`src/rtl/uart_pkg.sv`:
```
// Shared types and constants for the two-requester UART transmit arbiter.
package uart_pkg;

    localparam int BYTE_W = 8;

    typedef enum logic {
        IDLE = 1'b0,
        XFER = 1'b1
    } state_t;

    // Index (0 or 1) of the requester named by a one-hot grant.
    function automatic logic owner_of(input logic [1:0] onehot);
        return onehot[1];
    endfunction

endpackage

```
`src/rtl/uart_arb_pick.sv`:
```
// Combinational winner selection between two requesters.
// Build option: define UART_ARB_PRIO_EN for fixed priority (requester 0 wins ties);
// otherwise ties go to the requester that was not served last.
module uart_arb_pick (
    input  logic       req0,
    input  logic       req1,
    input  logic       last_served,
    output logic [1:0] pick
);

`ifdef UART_ARB_PRIO_EN
    // Fixed priority ignores history.
    logic unused_last_served;
    assign unused_last_served = last_served;
`endif

    // One-hot winner; 2'b00 when nobody requests.
    always_comb begin
        // NOTE: default every output first so no path leaves it unassigned (no latch).
        pick = 2'b00;
        if (req0 && req1) begin
`ifdef UART_ARB_PRIO_EN
            pick = 2'b01;
`else
            pick = last_served ? 2'b01 : 2'b10;
`endif
        end else if (req0) begin
            pick = 2'b01;
        end else if (req1) begin
            pick = 2'b10;
        end
    end

endmodule

```
`src/rtl/uart_tx_arb.sv`:
```
// Two-requester arbiter feeding a UART transmit FIFO write port.
// Grants are packet-locked and capped at MAX_BURST bytes (legal 1..255).
// Build option: UART_ARB_PRIO_EN selects fixed priority instead of round-robin.
module uart_tx_arb
    import uart_pkg::*;
#(
    parameter int MAX_BURST = 16
) (
    input  logic              clk,
    input  logic              reset,
    input  logic              req0,
    input  logic              req1,
    input  logic [BYTE_W-1:0] data0,
    input  logic [BYTE_W-1:0] data1,
    input  logic              last0,
    input  logic              last1,
    output logic              ack0,
    output logic              ack1,
    input  logic              tx_full,
    output logic [BYTE_W-1:0] w_data,
    output logic              wr,
    output logic [1:0]        grant,
    output logic              busy
);

    localparam logic [BYTE_W-1:0] BURST_END = BYTE_W'(MAX_BURST - 1);

    state_t            state;
    logic [BYTE_W-1:0] count;
    logic              last_served;
    logic [1:0]        pick;

    logic              owner_req;
    logic              owner_last;
    logic [BYTE_W-1:0] owner_data;
    logic              xfer;

    uart_arb_pick u_pick (
        .req0        (req0),
        .req1        (req1),
        .last_served (last_served),
        .pick        (pick)
    );

    // Mux the current owner's handshake and decide whether a byte moves this cycle.
    // Reset gates the transfer so an aborted packet emits no write in the reset cycle.
    always_comb begin
        owner_req  = 1'b0;
        owner_last = 1'b0;
        owner_data = '0;
        if (grant[0]) begin
            owner_req  = req0;
            owner_last = last0;
            owner_data = data0;
        end else if (grant[1]) begin
            owner_req  = req1;
            owner_last = last1;
            owner_data = data1;
        end
        xfer   = (state == XFER) && owner_req && !tx_full && !reset;
        wr     = xfer;
        ack0   = xfer && grant[0];
        ack1   = xfer && grant[1];
        w_data = xfer ? owner_data : '0;
    end

    // Two-state grant FSM with registered grant/busy, byte counter and round-robin history.
    always_ff @(posedge clk) begin
        // NOTE: sequential state uses non-blocking assignments so every register samples pre-edge values.
        if (reset) begin
            state       <= IDLE;
            grant       <= 2'b00;
            busy        <= 1'b0;
            count       <= '0;
            last_served <= 1'b1;
        end else begin
            case (state)
                IDLE: begin
                    if (pick != 2'b00) begin
                        state <= XFER;
                        grant <= pick;
                        busy  <= 1'b1;
                        count <= '0;
                    end
                end
                XFER: begin
                    if (xfer) begin
                        if (owner_last || count == BURST_END) begin
                            state       <= IDLE;
                            grant       <= 2'b00;
                            busy        <= 1'b0;
                            last_served <= owner_of(grant);
                        end else begin
                            count <= count + 1'b1;
                        end
                    end
                end
            endcase
        end
    end

endmodule

```
`config.mk`:
```
export PLATFORM = ihp-sg13g2
export DESIGN_NAME = uart_tx_arb
export DESIGN_NICKNAME = d
export VERILOG_FILES = /design/src/rtl/uart_pkg.sv /design/src/rtl/uart_arb_pick.sv /design/src/rtl/uart_tx_arb.sv
export SDC_FILE = /design/constraint.sdc
export NUM_CORES = 1
export LEC_CHECK = 0
export BUFFER_PORTS_ARGS = -buffer_cell sg13g2_buf_1
export CORE_AREA = 18 18 81 84
export CTS_CLUSTER_SIZE = 4
export DETAILED_ROUTE_END_ITERATION = 6
export DIE_AREA = 0 0 99 102
export PLACE_DENSITY = 0.68
export SLEW_MARGIN = 20
export SYNTH_ARGS = -nofsm -noshare
export SYNTH_HDL_FRONTEND = slang
export SYNTH_HIERARCHICAL = 1
export SYNTH_SLANG_ARGS = --single-unit
```
`constraint.sdc`:
```
create_clock -name clk -period 1 [get_ports clk]
set_input_delay 0.05 -clock clk [delete_from_list [all_inputs] [get_ports clk]]
set_output_delay 0.05 -clock clk [all_outputs]
set_load 0.05 [all_outputs]
```
; ---- Yosys cells after proc, flatten, opt, wreduce, memory -nomap -nowiden
; Index checks and enable logic that the tools add are counted.
[word_totals]
reg_bits = 13
input_bits = 23
[op_classes]
addsub = 1
n_eq_ne = 5
mux = 27
bitwise_logic = 1
reduce_logical = 13
[op_table]
columns = cell, n
row1 = 8-bit 2-to-1 mux, 6
row2 = 8-bit one-hot mux with 2 select lines, 1
row3 = 2-bit 2-to-1 mux, 7
row4 = 1-bit 2-to-1 mux, 10
row5 = 3-bit AND reduction, 3
row6 = "8-bit by 1-bit adder with 8-bit output, second input constant", 1
row7 = "8-bit by 4-bit == test with 1-bit output, second input constant", 1
row8 = 1-bit logical AND, 6
row9 = "2-bit inequality test, second input constant", 3
row10 = 1-bit one-hot mux with 2 select lines, 2
row11 = 2-bit one-hot mux with 2 select lines, 1
row12 = 1-bit logical NOT, 2
row13 = "2-bit by 1-bit inequality test with 1-bit output, second input constant", 1
row14 = 2-bit nonzero test, 1
row15 = 1-bit logical OR, 1
row16 = 1-bit inverter, 1

; ---- Longest topological paths before layout
; Gate-level depths: netlist (run 1).
[depth]
word_depth = 7
ltp_mapped = 7
ltp_nobuf = 6

; ---- Hierarchy
; The synthesis (run 1) kept the hierarchy.
[modules_own_cells]
columns = module, instances, cells_each, area_per_inst_um2
row1 = uart_tx_arb, 1, 98, 1491.1
row2 = uart_arb_pick, 1, 4, 32.7

; ---- Least setup slack after synthesis (run 1)
; Ideal clock, no wire load.
[synth_path]
path_kind = reg-to-output
startpoint = reg grant[0]
endpoint = out w_data[0]
t_arrival_ns = 1.366
setup_slack_ns = -0.416
path_stages_with_launch = 8
path_buffers = 3
cell_sequence = dfrbpq_1 buf_2 and2_1 a21o_1 buf_2 nand2_1 buf_2 nor2_1
[synth_via]
elab_chain_len = 5
word_cells_on_any_way = 6
classes_between = mux: 3 / reduce/logical: 3
[synth_lines]
columns = element, line
row1 = start: declaration, uart_tx_arb.sv:22  ; output logic [1:0] grant,
row2 = start signal: assignment, uart_tx_arb.sv:81  ; grant <= pick;
row3 = 1-bit 2-to-1 mux, uart_tx_arb.sv:51  ; if (grant[0]) begin
row4 = 1-bit logical AND (3 in a row), uart_tx_arb.sv:60  ; xfer = (state == XFER) && owner_req && !tx_full && !reset;
row5 = 8-bit 2-to-1 mux (*), uart_tx_arb.sv:64  ; w_data = xfer ? owner_data : '0;
row6 = end: declaration, uart_tx_arb.sv:20  ; output logic [BYTE_W-1:0] w_data,
; Every way passes the cells marked *; elsewhere a longest branch is shown, timed or not.

; ---- Worst setup path in the final report (run 1)
[layout_path]
startpoint = reg count[0]
endpoint = reg grant[0]
[layout_via]
elab_chain_len = 4
[layout_lines]
columns = element, line
row1 = start: declaration, uart_tx_arb.sv:29  ; logic [BYTE_W-1:0] count;
row2 = start signal: assignment, uart_tx_arb.sv:94  ; count <= count + 1'b1;
row3 = 8-bit by 4-bit == test with 1-bit output, uart_tx_arb.sv:88  ; if (owner_last || count == BURST_END) begin
row4 = 1-bit logical OR, uart_tx_arb.sv:88
row5 = 2-bit by 1-bit inequality test with 1-bit output (no source line), --
row6 = 3-bit AND reduction (no source line), --
; Every way passes these cells.
; A chain may end at the register's enable or synchronous reset.

==> results.toml, run 1 <==
[run_status]
status = "finished with violations"
violations = "setup timing"

[timing]
layout_setup_ws_ns = -0.1437
max_slew_margin = 0.9128
finalCriticalPeriod_ns = 1.144
finalCritPeriodShare = 1.144
drv_fanout = 0
clock_skew_ns = 0.008590
tightestPinTransition_ns = 0.2186
setup_violations = 24
drv_slew = 0
rsz0062_at_grt = "yes"
hold_viol = 0
hold_slack_ns = 0.1743
fmax_mhz = 874.4

[drt]
wl_metal3_um = 1628
vias = 973
drtAntennaViolNets = 0
wl_metal2_um = 1972
vias_per_cell = 5.317
wire_per_inst_um = 19.92
firstDrtPassIters = 4
top_layer = "Metal4"
detail_route.iter0.violations = 40
wl_um = 3646
wl_metal4_um = 44
drc_errors = 0

[worst_setup_path]
cp-startpoint = "count[0]"
crit_path_max_incr_delay_ns = 0.20
worstSetupEndpointType = "flip-flop"
cp-start-kind = "flip-flop"
rr_startpoint = "count[0]"
cp_max_fo = 3
worstPathArrival_ns = 1.20
cp.required_ns = 1.05
cp_slowest_cell = "dfrbpq_1"
path_cells = "and4_2 > a221oi_1 > buf_1 > nor4_2 > buf_1 > nand2b_2 > a221oi_1"
critPathKind = "reg2reg"

[logic_synthesis]
synth_area_leaders = "dfrbpq_1 (42%), nor2_1 (8.1%), a22oi_1 (5.7%)"
synth_seq_cells = 13
synthMuxAreaShare = 0.02500
synthXorXnorAreaFrac = 0.04763
seq_area_frac_synth = 0.4179
synth_top_area_frac = 0.4179
yosysUniqueCellTypes = 27
synthSimpleGateAreaFrac = 0.2977
synthTopCellsByCount = "nor2_1 (17), dfrbpq_1 (13), a22oi_1 (8)"
ys.flop_type = "dfrbpq_1"
synth_comb_area_leader = "simple AND/OR/NAND/NOR gates"
yosysWarnings = 4
yosys.cell_count.top_type = "nor2_1"
synth_largest_area_cell = "dfrbpq_1"
syn_inst = 102
netlist_area_um2 = 1524
avgSynthCellArea_um2 = 14.94
synth_compound_area_frac = 0.1617

[clocking]
cts.htree.levels = 1
ctsRootBufferMaster = "buf_2"
cts_max_path_buffers = 2
cts_tree = "built"
clk_latency_ns = 0.17
cts_hold_buf = 0
path_clk_slew_ns = 0.08
clkSinkCount = 13
cts_buffers = 3

[cells_and_area]
register_area_um2 = 640.5
antenna_cells = 0
n_fill_cell = 224
multi_input_area_um2 = 885.4
area_delta_synth_final_pct = 58.45
nNetsFinal = 207
layout-drive-gt1-share = 0.2732

[floorplan]
die_w_um = 99
coreArea_um2 = 4010
rows = 17
die_area_um2 = 10100
start_util = 0.3801
dieHeight_um = 102
nWellTaps = 0
ios = 37

[power]
ir_worst_vdd_v = 0.004278
p_per_area_nw_per_um2 = 432.0
power.total_mw = 1.043
power_leakage_nw = 115.4

[run]
maxCapViolCount = 0

[global_routing]
grt_pass1_vias = 938
grt_antenna_before_repair = 0
track_usage = 0.05319
gr-total-overflow = 0
grt_pass1_wl_um = 6026
grt_max_degree = 9

[min_path]
worstHoldStart = "reset"
worstHoldPathType = "in2reg"

[place]
io_buffer_count = 36
hpwl_um = 3041
place_congestion = 0.4355
==> what timing repair did <==
item | CTS | global route
hold endpoints to repair | 0 | 0
endpoints found under the setup margin | 24 | 25
pin swaps | 8 | 8
setup buffers | 5 | 4
resized for setup | 11 | 3
==> cells by family after synthesis <==
kind of cell,after synthesis
XOR/XNOR,5
multiplexers,2
buffers and inverters,10
other,1
AND/OR/NAND/NOR,48
AO/OA/AOI/OAI,23
flip-flops,13
==> per-stage QoR <==
step / util / setup TNS, ns / instances / worst slack, ns / instance area, um^2
after floorplan: - / -2.036 / 114 / -0.1721 / 1715
after global placement: 0.5629 / -0.8098 / 172 / -0.09469 / 2257
after detailed placement: 0.5629 / -1.632 / 172 / -0.08936 / 2257
after CTS: 0.5973 / -2.204 / 181 / -0.1262 / 2395
after global routing: 0.6023 / -4.215 / 183 / -0.2076 / 2415
final: 0.6023 / -2.200 / 183 / -0.1437 / 2415
==> state kept, by name, indices dropped and copies added, names as in the netlist <==
name and count:
busy 1, count 8, grant 2, last_served 1, state 1
==> final timing paths <==
kind	endpoint	slack, ns	depth (start not counted)
worst min-delay path	state	0.17	3
worst max register to register	grant[0]	-0.14	7
worst max-delay path	grant[0]	-0.14	7
worst min register to register	state	0.34	2
==> layout by cell type, fill, tap and decap left out, drive strengths merged, types with 3 or more instances in the layout <==
cell | netlist | final
a21oi | 6 | 6
and2 | 5 | 5
dfrbpq | 13 | 13
nor2 | 17 | 17
tiehi | 1 | 13
nand2b | 3 | 3
a221oi | 3 | 3
inv | 6 | 7
nand4 | 6 | 6
o21ai | 4 | 4
nand2 | 4 | 4
buf | 4 | 72
xor2 | 5 | 5
a22oi | 8 | 8
==> layer usage <==
layer   up-vias  global-route usage
Metal5        -                   0
Metal3       14             0.07284
Metal1      525                   -
Metal4        0                   0
Metal2      434              0.1476
==> final cells by class <==
type,instances,area share
timing repair buffer,69,0.3013
multi-input combinational,78,0.3666
tie,13,0.03907
inverter,6,0.01427
sequential,13,0.2652
clock buffer,3,0.01127
clock inverter,1,0.002254
==> worst max-delay path: cells and delay by family, from the launching register on <==
family,cells,cell delay [ns]
AOI/OAI and AO/OA,2,0.17
DFF,1,0.20
and+or+nand+nor,3,0.44
buffers and inverters,2,0.21
==> power breakdown <==
part	switching, mW	total (mW)	internal, mW
Combinational	0.0997	0.161	0.0615
Clock	0.107	0.170	0.0635
Sequential	0.00530	0.712	0.707
Total	0.212	1.04	0.832
(Power assumes the default switching activity.)
==> inputs of run 2 (changes only) <==
--- a/config.mk
+++ b/config.mk
@@ -7,10 +7,11 @@
 export LEC_CHECK = 0
 export BUFFER_PORTS_ARGS = -buffer_cell sg13g2_buf_1
 export CORE_AREA = 18 18 81 84
+export CTS_CLUSTER_DIAMETER = 80
 export CTS_CLUSTER_SIZE = 4
 export DETAILED_ROUTE_END_ITERATION = 6
 export DIE_AREA = 0 0 99 102
-export PLACE_DENSITY = 0.68
+export PLACE_DENSITY = 0.73
 export SLEW_MARGIN = 20
 export SYNTH_ARGS = -nofsm -noshare
 export SYNTH_HDL_FRONTEND = slang
==> run 2 against run 1 <==
Total power down 0.20%. The run still ends with setup timing unresolved. Fmax down 2.6%. First-iteration DRC count increased to 2.5 times the previous value. Flip-flop and latch count is the same. Final cell count increased by 0.55%. Clock-buffer cell count is the same. Hold slack lost 0.027 ns. Die area did not move. Largest cell class unchanged. Worst setup slack got worse by 0.030 ns.
==> results.toml, run 2 (same netlist as run 1, synthesis figures left out) <==
[power]
combPwrFrac = 0.153
power_leakage_nw = 116.2
p_clk_frac = 0.163
ir_worst_vdd_v = 0.004158
p_per_area_nw_per_um2 = 434.1
p_switching_uw = 208.9
seqPwrFrac = 0.684
power.total_mw = 1.041
p_int_uw = 832.2
p_sw_frac = 0.2006

[floorplan]
dieHeight_um = 102
die_area_um2 = 10100
start_util = 0.3801
coreArea_um2 = 4010
die_w_um = 99
ios = 37
nWellTaps = 0
rows = 17

[clocking]
cts_max_path_buffers = 2
cts.htree.levels = 1
cts_hold_buf = 0
clkSinkCount = 13
cts_buffers = 3
clk_latency_ns = 0.17
path_clk_slew_ns = 0.08
ctsRootBufferMaster = "buf_2"
cts_tree = "built"

[worst_setup_path]
cp.required_ns = 1.07
cp-start-kind = "flip-flop"
worstPathArrival_ns = 1.25
cp_max_fo = 4
critPathKind = "reg2reg"
worstSetupEndpointType = "flip-flop"

[place]
hpwl_um = 3084
io_buffer_count = 36
dp_cells = 173
dp_slack_ns = -0.1196
place_congestion = 0.4355

[drt]
wl_metal2_um = 2019
wl_um = 3782
drc_errors = 0
firstDrtPassIters = 4
wl_metal3_um = 1602
wl_metal4_um = 160
vias = 993
detail_route.iter0.violations = 101
drtAntennaViolNets = 0
vias_per_cell = 5.397
wire_per_inst_um = 20.55

[cells_and_area]
area_delta_synth_final_pct = 57.38
reg_top3 = "count (8), grant (2)"
nNetsFinal = 208
n_fill_cell = 222
top_register = "count"
finalNonFillerCells = 184
layout_commonest_cell = "buf_1"
final_cell_mix = "buf_1 (50), tiehi (13), buf_8 (13)"
antenna_cells = 0
largest_reg_flops = 8
layout-drive-gt1-share = 0.2446

[global_routing]
grt_antenna_before_repair = 0
gr-usage-metal2 = 0.1434
grt_pass1_wl_um = 6084
grt_pass1_vias = 986
gr-total-overflow = 0
track_usage = 0.05277
busiest_layer = "Metal2"
gr-usage-metal3 = 0.07469
grt_max_degree = 9
metal4_usage = 0

[timing]
clock_skew_ns = 0.007156
tightestPinTransition_ns = 0.2209
setup_violations = 24
hold_slack_ns = 0.1472
layout_setup_ws_ns = -0.1739
hold_viol = 0
fmax_mhz = 851.9
rsz0062_at_grt = "yes"
drv_fanout = 0
finalCriticalPeriod_ns = 1.174
setup_tns_ns = -2.823
finalCritPeriodShare = 1.174
max_slew_margin = 0.9119
drv_slew = 0

[run_status]
status = "finished with violations"
violations = "setup timing"

[min_path]
worstHoldPathType = "in2reg"

[run]
maxCapViolCount = 0
==> run 2: critical path, cell delays in order (launching register included) <==
cell      delay [ns]
dfrbpq_1        0.21
and4_2          0.22
a221oi_1        0.10
buf_1           0.10
nor4_2          0.13
mux2_2          0.21
or2_1           0.10
==> run 2: area by class of cell <==
cell class / instances / area, um^2 / share of cell area
inverter: 6 / 34.47 / 0.01437
multi-input combinational: 78 / 863.7 / 0.3601
timing repair buffer: 70 / 733.0 / 0.3056
clock inverter: 1 / 5.443 / 0.002269
tie: 13 / 94.35 / 0.03933
clock buffer: 3 / 27.22 / 0.01135
sequential: 13 / 640.5 / 0.2670
==> run 2: stage by stage <==
step | area, um^2 | util
final | 2399 | 0.5982
after global routing | 2399 | 0.5982
after CTS | 2373 | 0.5919
after detailed placement | 2263 | 0.5643
after global placement | 2263 | 0.5643
after floorplan | 1715 | -
==> run 2: final timing paths <==
path                                from          end  slack (ns)  cells after the start
worst max-delay path            count[0]  last_served       -0.17                      6
worst min-delay path               reset        state        0.15                      3
worst max register to register  count[0]  last_served       -0.17                      6
worst min register to register      busy         busy        0.31                      2
==> run 2: power groups by stage <==
stage / combinational [mW] / clock, mW / sequential, mW
2_1_floorplan: 0.0854 / 0 / 0.744
3_3_place_gp: 0.140 / 0 / 0.727
3_5_place_dp: 0.145 / 0 / 0.727
4_1_cts: 0.154 / 0.177 / 0.711
5_1_grt: 0.176 / 0.192 / 0.710
6_report: 0.159 / 0.170 / 0.712
==> run 2: timing repair <==
| item | in CTS | in global routing |
|---|---|---|
| endpoints found under the hold margin | 0 | 0 |
| pin swaps | 7 | 2 |
| resized for setup | 10 | 1 |
| setup buffers | 5 | 2 |
| setup endpoints to repair | 24 | 24 |
==> run 2: layer usage <==
| metal | up-vias | share of wire |
|---|---|---|
| Metal2 | 443 | 0.53 |
| Metal5 | - | 0 |
| Metal4 | 0 | 0.042 |
| Metal3 | 26 | 0.42 |
| Metal1 | 524 | - |
